**src/rtl/multi_channel_controlled_counter.sv**
```systemverilog
// NUM_CH programmable-limit up-counters sequenced by an IDLE/RUN/DONE FSM, plus a W sum register.
// Optional macro CC_PAUSE_EN adds a pause input that stalls RUN.
module multi_channel_controlled_counter #(
    parameter int NUM_CH = 2,
    parameter int CNT_W  = 4,
    parameter int SUM_W  = 5
) (
    input  logic                    clk,
    input  logic                    reset,
    input  logic                    start,
    input  logic [NUM_CH*CNT_W-1:0] limit_flat,
    input  logic                    load_w,
`ifdef CC_PAUSE_EN
    input  logic                    pause,
`endif
    output logic                    busy,
    output logic                    done,
    output logic [NUM_CH-1:0]       ch_done,
    output logic [NUM_CH*CNT_W-1:0] count_flat,
    output logic [SUM_W-1:0]        w_output
);

    generate
        if (NUM_CH < 1 || NUM_CH > 8) begin : g_bad_num_ch
            $error("NUM_CH must be in 1..8");
        end
        if (SUM_W < CNT_W + $clog2(NUM_CH)) begin : g_bad_sum_w
            $error("SUM_W too narrow for the channel sum");
        end
    endgenerate

    typedef enum logic [1:0] {
        IDLE = 2'd0,
        RUN  = 2'd1,
        DONE = 2'd2
    } state_t;

    state_t                         state_q, state_d;
    logic [NUM_CH-1:0][CNT_W-1:0]   cnt_q, cnt_d;
    logic [NUM_CH-1:0][CNT_W-1:0]   lim_q, lim_d;
    logic [NUM_CH-1:0][CNT_W-1:0]   lim_in;
    logic [SUM_W-1:0]               w_q, w_d;
    logic                           run_en;
    logic                           all_hit;

    assign lim_in = limit_flat;

`ifdef CC_PAUSE_EN
    assign run_en = ~pause;
`else
    assign run_en = 1'b1;
`endif

    // Zero-extended sum of all channel counts; SUM_W is checked wide enough above.
    function automatic logic [SUM_W-1:0] chan_sum(input logic [NUM_CH-1:0][CNT_W-1:0] c);
        logic [SUM_W-1:0] acc;
        acc = '0;
        for (int i = 0; i < NUM_CH; i++) begin
            acc = acc + SUM_W'(c[i]);
        end
        return acc;
    endfunction

    always_comb begin
        state_d = state_q;
        cnt_d   = cnt_q;
        lim_d   = lim_q;
        w_d     = load_w ? chan_sum(cnt_q) : w_q;
        all_hit = 1'b1;
        unique case (state_q)
            IDLE, DONE: begin
                if (start) begin
                    lim_d   = lim_in;
                    cnt_d   = '0;
                    state_d = (lim_in == '0) ? DONE : RUN;
                end
            end
            RUN: begin
                if (run_en) begin
                    for (int i = 0; i < NUM_CH; i++) begin
                        if (cnt_q[i] < lim_q[i]) begin
                            cnt_d[i] = cnt_q[i] + CNT_W'(1);
                        end
                        if (cnt_d[i] != lim_q[i]) begin
                            all_hit = 1'b0;
                        end
                    end
                    if (all_hit) begin
                        state_d = DONE;
                    end
                end
            end
            default: state_d = IDLE;
        endcase
    end

    always_ff @(negedge clk) begin
        if (!reset) begin
            state_q <= IDLE;
            cnt_q   <= '0;
            lim_q   <= '0;
            w_q     <= '0;
        end else begin
            state_q <= state_d;
            cnt_q   <= cnt_d;
            lim_q   <= lim_d;
            w_q     <= w_d;
        end
    end

    always_comb begin
        ch_done = '0;
        if (state_q != IDLE) begin
            for (int i = 0; i < NUM_CH; i++) begin
                ch_done[i] = (cnt_q[i] == lim_q[i]);
            end
        end
    end

    assign busy       = (state_q == RUN);
    assign done       = (state_q == DONE);
    assign count_flat = cnt_q;
    assign w_output   = w_q;

endmodule
```
**config.mk**
```make
export PLATFORM = asap7
export DESIGN_NAME = multi_channel_controlled_counter
export DESIGN_NICKNAME = d
export VERILOG_FILES = /design/src/rtl/multi_channel_controlled_counter.sv
export SDC_FILE = /design/constraint.sdc
export NUM_CORES = 1
export LEC_CHECK = 0
export ABC_CLOCK_PERIOD_IN_PS = 224
export BUFFER_PORTS_ARGS = -buffer_cell BUFx2_ASAP7_75t_R
export CORE_ASPECT_RATIO = 1.75
export CORE_MARGIN = 1
export CORE_UTILIZATION = 51
export CORNER = BC
export DETAILED_ROUTE_END_ITERATION = 7
export PLACE_DENSITY = 0.78
export SYNTH_ARGS = -nofsm -noshare
export SYNTH_HDL_FRONTEND = slang
export SYNTH_SLANG_ARGS = --single-unit
```
**constraint.sdc**
```tcl
# times in ps, capacitances in fF
create_clock -name clk -period 224 [get_ports clk]
set_input_delay 33.6 -clock clk [delete_from_list [all_inputs] [get_ports clk]]
set_output_delay 33.6 -clock clk [all_outputs]
set_load 2 [all_outputs]
```
# --- Word-level counts from Yosys, hierarchy flattened ---
# Cells that the tools add are included.
totals:
  regBits: 23
  inputBits: 12
  output_inout_bits: 17
  elab_cells: 41
classes:
  n_addsub: 3
  order_cmp: 2
  n_eq_ne: 8
  mux: 14
  reduce_logical: 8
ops:
  columns: ["operator", "n"]
  rows:
  - ["$mux W4", 4]
  - ["$pmux W8 S2", 1]
  - ["$add A4 B1 Y4 const B", 2]
  - ["$eq A4 B4 Y1", 2]
  - ["$logic_not A8 Y1", 1]
  - ["$lt A4 B4 Y1", 2]
  - ["$mux W2", 4]
  - ["$mux W8", 1]
  - ["$ne A4 B4 Y1", 2]
  - ["$reduce_and A2 Y1", 3]
  - ["$add A4 B4 Y5", 1]
  - ["$pmux W2 S2", 1]
  - ["$reduce_bool A2 Y1", 2]
  - ["$mux W1", 3]
  - ["$eq A2 B1 Y1 const B", 1]
  - ["$eq A2 B2 Y1 const B", 1]
  - ["$logic_not A2 Y1", 1]
  - ["$ne A2 B1 Y1 const B", 1]
  - ["$ne A2 B2 Y1 const B", 1]
  - ["$reduce_or A2 Y1", 1]

# --- Longest topological paths before layout ---
# Gate-level depths: netlist of the first run.
depth:
  word_depth: 9
  ltp_mapped: 9
  mapped_depth_nobuf: 8

==> impl_metrics.csv, run 1 <==
group,metric,value,unit
critical_path,cpPeakStageDelay,48,ps
sta,slew_violations,0,
global_routing,grt_pass1_wl,821,um
sta,rsz0062_at_grt,"yes",
power,irDropWorstVdd,0.00664,V
global_routing,grt_pass1_vias,1891,
job,drv_cap,0,
critical_path,path_cells,"XNOR2x2 > AND2x4 > AND5x2 > BUFx3",
clocking,numCtsBuffers,3,
die,core-area,40.7,sq um
final_layout,synthToLayoutAreaGrowth,50.3,%
global_routing,grt.busiest_layer,"M3",
clocking,clk_latency,37,ps
critical_path,cp.required,190,ps
sta,worst_slack,-82.6,ps
synthesis,synth-main-ff-cell,"DFFLQNx1",
run_status,violations,"negative setup slack",
die,ioPinCount,29,
synthesis,synth_cell_types,35,
place,portBuffers,28,
synthesis,synthCells,170,
critical_path,worst_setup_path_end_kind,"primary output",
final_layout,final_cells,320,
clocking,htreeDepth,1,
sta,setup_viol,22,
sta,fin_skew,2.89,ps
place,gp_congestion,0.544,
clocking,ctsHoldBuffers,0,
routing,wire_per_inst,1.66,um
die,fp.dieH,10.6,um
die,rows,31,
global_routing,grt_overflow_total,0,
critical_path,slowest_stage,"DFFLQNx1",
sta,final_hold_viol_count,0,
hold_path,hold_class,"flip-flop to flip-flop",
critical_path,critPathLaunchType,"flip-flop",
clocking,clk_pin_slew,27,ps
routing,routed_wl,532,um
global_routing,globalRoutem2Util,14.8,%
sta,worstMarginPinSlew,52.2,ps
global_routing,grt_start_max_net_pins,23,
global_routing,grt_util_all_layers,8.88,%
critical_path,r2r_slack,-37,ps
sta,relSlewSlack,83.7,%
routing,drc,0,
die,dieWidth,6.90,um
routing,vias_per_cell,5.78,
synthesis,syn_area_per_cell,0.126,sq um
synthesis,ys_seq_area_share,31.3,%
die,start_util,52.6,%
power,p_leak,25.0,nW
clocking,numClockSinks,23,
clocking,cts_tree,"done",
final_layout,antenna_cells,0,
global_routing,use_m4,2.91,%
place,dpl.hpwl,385,um
routing,drt_iter0_markers,21,
run_status,status,"finished, violations left",
synthesis,synth_fp_nets,185,
power,powerDensity,15900,mW/mm^2
critical_path,cp_max_fo,2,
place,place_inst,289,
synthesis,synth_seq_cells,23,
critical_path,setup.worst_path.class,"flip-flop to primary output",
place,dp_slack,-38.7,ps
routing,drt_first_pass_iters,3,
routing,postRouteAntennaNets,0,
die,die_area,72.9,sq um
critical_path,critPathArrivalTime,273,ps
routing,vias,1848,
final_layout,fin_nets,274,
synthesis,async_reset_ff_share,0,%
clocking,clockRootBuffer,"BUFx2",
synthesis,syn-cell-area,21.4,sq um
synthesis,synth_warnings,1,
global_routing,use_m3,22.0,%
clocking,clockBufferDepth,2,
final_layout,drive_gt1_share,64.7,%
-- worst max-delay path: cells and delay by family (launching register included) --
family | cells | cell delay [ps]
AND/OR/NAND/NOR | 2 | 36
flip-flops | 1 | 48
buffers and inverters | 1 | 14
XOR/XNOR | 1 | 25
-- layer usage --
layer | routed length (um) | up-vias
M1 | - | 744
M2 | 167 | 989
M3 | 317 | 99
M4 | 36 | 16
M5 | 12 | 0
M6 | 0 | 0
M7 | 0 | -
-- metrics by stage --
stage / util (%) / instance area, sq um / hold slack (ps) / power [mW] / setup TNS [ps]
CTS: 76.7 / 31.2 / 52.5 / 0.499 / -799
global placement: 69.4 / 28.2 / 53.4 / 0.379 / -326
floorplan: - / 21.9 / 59.2 / 0.328 / -90.9
global route: 79.1 / 32.2 / 56.2 / 0.521 / -972
detailed placement: 69.4 / 28.2 / 53.8 / 0.382 / -343
finish: 79.1 / 32.2 / 53.4 / 0.510 / -872
-- what timing repair did --
item | 4_1_cts | 5_1_grt
pin swaps | 15 | 16
endpoints found under the setup margin | 20 | 22
setup buffers | 19 | 16
gates resized for setup | 43 | 8
hold endpoints to repair | 0 | 0
-- cells in the mapped netlist, types with 2 or more instances --
cell type / n / area, sq um
INVx1: 18 / 0.787
OR3x1: 4 / 0.350
OAI22x1: 2 / 0.292
AO21x1: 9 / 0.787
AND3x1: 4 / 0.350
OA211x2: 17 / 1.98
MAJx2: 2 / 0.262
XOR2x2: 4 / 0.642
OR4x1: 3 / 0.306
NOR2x1: 5 / 0.437
OA21x2: 5 / 0.510
XNOR2x2: 6 / 0.962
OR2x2: 12 / 1.05
DFFLQNx1: 23 / 6.71
AOI21x1: 2 / 0.233
NAND2x1: 18 / 1.57
INVx2: 3 / 0.175
AO32x1: 2 / 0.233
AND2x2: 7 / 0.612
BUFx2: 6 / 0.437
FAx1: 3 / 0.612
OR5x1: 2 / 0.233
-- layout make-up --
cell class | instances | area [sq um]
Multi-Input combinational cell | 116 | 13.3
Timing Repair Buffer | 92 | 8.62
Fill cell | 198 | 8.51
Sequential cell | 23 | 6.74
Tap cell | 62 | 1.81
Inverter | 23 | 1.30
Clock buffer | 4 | 0.452
-- cells by family after synthesis --
| family | share of synthesized area [%] |
|---|---|
| AOI/OAI and AO/OA | 23.2 |
| adders and majority gates | 4.09 |
| and+or+nand+nor | 24.7 |
| buffers and inverters | 8.38 |
| xor gates and xnor gates | 8.31 |
| DFF | 31.3 |
-- sequential cells by signal, summed over array words and instances, names as in the netlist --
signal	count
count_flat	8
state_q	2
lim_q	8
w_output	5
-- cell usage in the layout (no fill, tap or decap), types with 5 or more instances in the layout --
| master | netlist | routed |
|---|---|---|
| AND2x2 | 7 | 6 |
| BUFx2 | 6 | 14 |
| NAND2x1 | 18 | 17 |
| OA211x2 | 17 | 17 |
| OA21x2 | 5 | 5 |
| INVx1 | 18 | 13 |
| OR2x2 | 12 | 12 |
| DFFLQNx1 | 23 | 21 |
| AO21x1 | 9 | 9 |
| XNOR2x2 | 6 | 6 |
| BUFx6f | 1 | 12 |
| BUFx3 | 1 | 68 |
-- final timing paths --
kind,cells after the start,start,to
min,2,w_output[3]$_SDFFE_NN0P_,w_output[3]$_SDFFE_NN0P_
max reg2reg,10,count_flat[1]$_SDFFE_NN0P_,state_q[0]$_SDFFE_NN0P_
max,4,lim_q[6]$_SDFFE_NN0P_,ch_done[1]
min reg2reg,2,w_output[3]$_SDFFE_NN0P_,w_output[3]$_SDFFE_NN0P_
-- power by group --
part	switching, mW	internal, mW	total (mW)
registers	0.00900	0.171	0.180
clock network	0.0521	0.0487	0.101
logic	0.0966	0.132	0.229
Note: power is estimated with default switching activity, not from simulation.
==> inputs of run 2 (changes only) <==
Settings changed: SETUP_SLACK_MARGIN set to 30.0, SKIP_CTS_REPAIR_TIMING set to 1, TNS_END_PERCENT set to 50.
==> impl_metrics.csv, run 2 (synthesis gave the netlist of run 1 again) <==
group,metric,value,unit
critical_path,cp_num_buf_inv,1,
clocking,clockRootBuffer,"BUFx2",
clocking,numCtsBuffers,3,
power,powerDensity,15900,mW/mm^2
die,dieWidth,6.90,um
sta,setup_viol,19,
die,die_area,72.9,sq um
final_layout,layout_common_cells,"BUFx3 (57), DFFLQNx1 (20), OA211x2 (17)",
critical_path,path_cells,"XOR2x1 > NOR2x1 > AND4x1 > BUFx3",
critical_path,critPathArrivalTime,275,ps
final_layout,final_common_cell,"BUFx3",
routing,vias,1825,
die,rows,31,
routing,wire_per_inst,1.69,um
clocking,clk_pin_slew,29,ps
place,place_inst,291,
critical_path,cp_max_fo,2,
sta,fin_skew,4.25,ps
global_routing,grt_start_max_net_pins,23,
final_layout,fin_nets,265,
sta,slew_violations,0,
power,irDropWorstVdd,0.00817,V
sta,rsz0062_at_grt,"yes",
sta,final_hold_viol_count,0,
place,dpl.hpwl,406,um
critical_path,cpPeakStageDelay,53,ps
final_layout,final_cells,311,
sta,relSlewSlack,84.0,%
die,fp.dieH,10.6,um
global_routing,globalRoutem2Util,13.1,%
job,drv_cap,0,
final_layout,antenna_cells,0,
clocking,htreeDepth,1,
die,ioPinCount,29,
final_layout,drive_gt1_share,65.9,%
place,portBuffers,28,
final_layout,fill_cells,192,
routing,routed_wl,525,um
clocking,clockBufferDepth,2,
die,start_util,52.6,%
routing,postRouteAntennaNets,0,
global_routing,grt_pass1_vias,1766,
sta,worstMarginPinSlew,51.3,ps
critical_path,worst_setup_path_end_kind,"primary output",
routing,drt_first_pass_iters,4,
run_status,violations,"negative setup slack",
global_routing,grt_pass1_wl,767,um
global_routing,use_m3,20.7,%
clocking,cts_tree,"done",
place,gp_congestion,0.545,
run_status,status,"finished, violations left",
routing,drc,0,
clocking,numClockSinks,23,
global_routing,grt_util_all_layers,8.31,%
global_routing,use_m4,2.13,%
routing,drt_iter0_markers,46,
critical_path,setup.worst_path.class,"flip-flop to primary output",
final_layout,synthToLayoutAreaGrowth,50.5,%
global_routing,grt_overflow_total,0,
critical_path,slowest_stage,"DFFLQNx2",
global_routing,grt.busiest_layer,"M3",
critical_path,cp.required,190,ps
routing,vias_per_cell,5.87,
critical_path,critPathLaunchType,"flip-flop",
hold_path,hold_class,"flip-flop to flip-flop",
sta,worst_slack,-85.0,ps
die,core-area,40.7,sq um
clocking,clk_latency,39,ps
critical_path,crit_family,"flip-flops",
power,p_leak,25.3,nW
sta,tns,-858,ps
## run 2: where the power goes
part / internal [mW] / total [mW] / switching (mW)
Sequential: 0.171 / 0.182 / 0.0105
Clock: 0.0486 / 0.100 / 0.0516
Combinational: 0.132 / 0.229 / 0.0969
## run 2: tightest hold or removal path, stage by stage, from the launching register on
cell	delay [ps]
DFFLQNx1	41
INVx1	8
OA211x2	19
## run 2: worst paths after layout
check                                                 to                  startpoint  slack, ps  cells after the start
worst max-delay path                          ch_done[0]       lim_q[2]$_SDFFE_NN0P_        -85                      4
worst min-delay path            w_output[0]$_SDFFE_NN0P_    w_output[0]$_SDFFE_NN0P_         52                      2
worst max register to register   state_q[0]$_SDFFE_NN0P_  count_flat[2]$_SDFFE_NN0P_        -23                      9
worst min register to register  w_output[0]$_SDFFE_NN0P_    w_output[0]$_SDFFE_NN0P_         52                      2
## run 2: metrics by stage
step	worst slack [ps]	utilization, %	power [mW]	hold slack (ps)	area (sq um)
after floorplan	-37.3	-	0.334	59.2	22.3
after global placement	-40.6	70.6	0.386	53.4	28.7
after detailed placement	-43.8	70.6	0.389	53.6	28.7
after CTS	-87.2	71.7	0.483	51.9	29.2
after global routing	-88.7	79.2	0.522	54.2	32.2
final	-85.0	79.2	0.511	52.4	32.2
## run 2: final cells by class
type | instances | area [sq um] | share of cell area (%)
multi-input combinational | 116 | 13.6 | 42.2
timing repair buffer | 83 | 8.16 | 25.4
inverter | 23 | 1.43 | 4.44
tap | 62 | 1.81 | 5.61
sequential | 23 | 6.75 | 21.0
clock buffer | 4 | 0.452 | 1.40
## run 2: routing by layer
metal | part of all wire [%] | vias to the layer above | wire length [um]
M7 | 0 | - | 0
M6 | 0 | 0 | 0
M5 | 5.0 | 0 | 26
M4 | 5.7 | 21 | 30
M3 | 59 | 85 | 308
M2 | 30 | 991 | 160
M1 | - | 728 | -
==> inputs of run 3 (changes only) <==
Settings changed: PLACE_DENSITY 0.78 to 0.74.
==> impl_metrics.csv, run 3 (synthesis gave the netlist of run 1 again) <==
group,metric,value,unit
run_status,status,"finished, violations left",
run_status,violations,"negative setup slack",
die,dieWidth,6.90,um
critical_path,setup.worst_path.class,"flip-flop to primary output",
place,place_area,28.7,sq um
clocking,numClockSinks,23,
global_routing,grt_pass1_vias,1763,
job,drv_cap,0,
routing,drt_iter0_markers,12,
final_layout,final_common_cell,"BUFx3",
critical_path,path_cells,"XNOR2x2 > AND2x4 > AND5x2 > BUFx3",
critical_path,r2r_cells,9,
critical_path,cp_max_fo,2,
clocking,clk_latency,37,ps
global_routing,grt_util_all_layers,8.08,%
power,powerDensity,16100,mW/mm^2
final_layout,layout_common_cells,"BUFx3 (59), DFFLQNx1 (20), OA211x2 (17)",
routing,vias,1825,
clocking,htreeDepth,1,
final_layout,drive_gt1_share,64.8,%
die,start_util,52.6,%
die,ioPinCount,29,
sta,worst_slack,-81.8,ps
place,portBuffers,28,
final_layout,antenna_cells,0,
clocking,clockBufferDepth,2,
sta,hold_ws,52.9,ps
final_layout,synthToLayoutAreaGrowth,49.7,%
die,rows,31,
routing,drc,0,
sta,slew_violations,0,
final_layout,fin_nets,266,
place,dpl.hpwl,400,um
critical_path,crit_family,"flip-flops",
sta,fin_skew,3.36,ps
die,core-area,40.7,sq um
global_routing,grt_pass1_wl,761,um
sta,rsz0062_at_grt,"yes",
hold_path,hold_class,"flip-flop to flip-flop",
die,die_area,72.9,sq um
place,place_inst,291,
sta,worstMarginPinSlew,50.9,ps
critical_path,worst_setup_path_end_kind,"primary output",
final_layout,final_cells,312,
clocking,numCtsBuffers,3,
clocking,clockRootBuffer,"BUFx2",
final_layout,fin_area,32.0,sq um
routing,postRouteAntennaNets,0,
clocking,clk_pin_slew,28,ps
clocking,cts_tree,"done",
sta,setup_viol,20,
routing,drt_first_pass_iters,3,
critical_path,cp.required,190,ps
global_routing,grt_start_max_net_pins,23,
sta,relSlewSlack,84.1,%
power,total_power,0.514,mW
routing,wire_per_inst,1.62,um
global_routing,grt_overflow_total,0,
routing,routed_wl,506,um
critical_path,cp_num_buf_inv,1,
power,p_leak,24.9,nW
sta,tns,-824,ps
critical_path,slowest_stage,"DFFLQNx1",
critical_path,cpPeakStageDelay,49,ps
die,fp.dieH,10.6,um
place,gp_congestion,0.545,
power,irDropWorstVdd,0.00769,V
critical_path,cp.depth,4,
critical_path,critPathLaunchType,"flip-flop",
sta,final_hold_viol_count,0,
routing,vias_per_cell,5.85,
critical_path,critPathArrivalTime,272,ps
hold_path,holdPathStages,2,
==> run 3: worst paths after layout <==
check	start	end	slack (ps)
worst max-delay path	count_flat[7]$_SDFFE_NN0P_	ch_done[1]	-82
worst min-delay path	w_output[2]$_SDFFE_NN0P_	w_output[2]$_SDFFE_NN0P_	53
worst max register to register	count_flat[2]$_SDFFE_NN0P_	state_q[0]$_SDFFE_NN0P_	-21
worst min register to register	w_output[2]$_SDFFE_NN0P_	w_output[2]$_SDFFE_NN0P_	53
==> run 3: power breakdown <==
group,switching [mW],internal (mW)
sequential,0.0101,0.171
clock,0.0505,0.0487
combinational,0.0971,0.136
==> run 3: layer usage <==
layer,vias to the layer above,global-route usage (%),wire (um)
M1,728,-,-
M6,0,0,0
M4,10,2.30,36
M2,995,13.6,149
M7,-,0,0
M5,0,1.59,7
M3,92,20.7,312
==> run 3: final cells by class <==
type	count	area, sq um
clock buffers	4	0.452
fillers	190	8.65
inverters	23	1.40
multi-input cells	116	13.4
flip-flops and latches	23	6.75
well taps	62	1.81
repair buffers	84	8.19
==> run 3: tightest hold or removal path, cell delays in order, from the launching register on <==
cell and delay (ps):
DFFLQNx1 41, INVx1 8, OA211x2 19
==> run 3: per-stage QoR <==
stage / utilization (%) / setup WS (ps)
2_1_floorplan: - / -37.3
3_3_place_gp: 70.6 / -40.8
3_5_place_dp: 70.6 / -42.4
4_1_cts: 71.7 / -85.6
5_1_grt: 78.7 / -85.4
6_report: 78.7 / -81.8
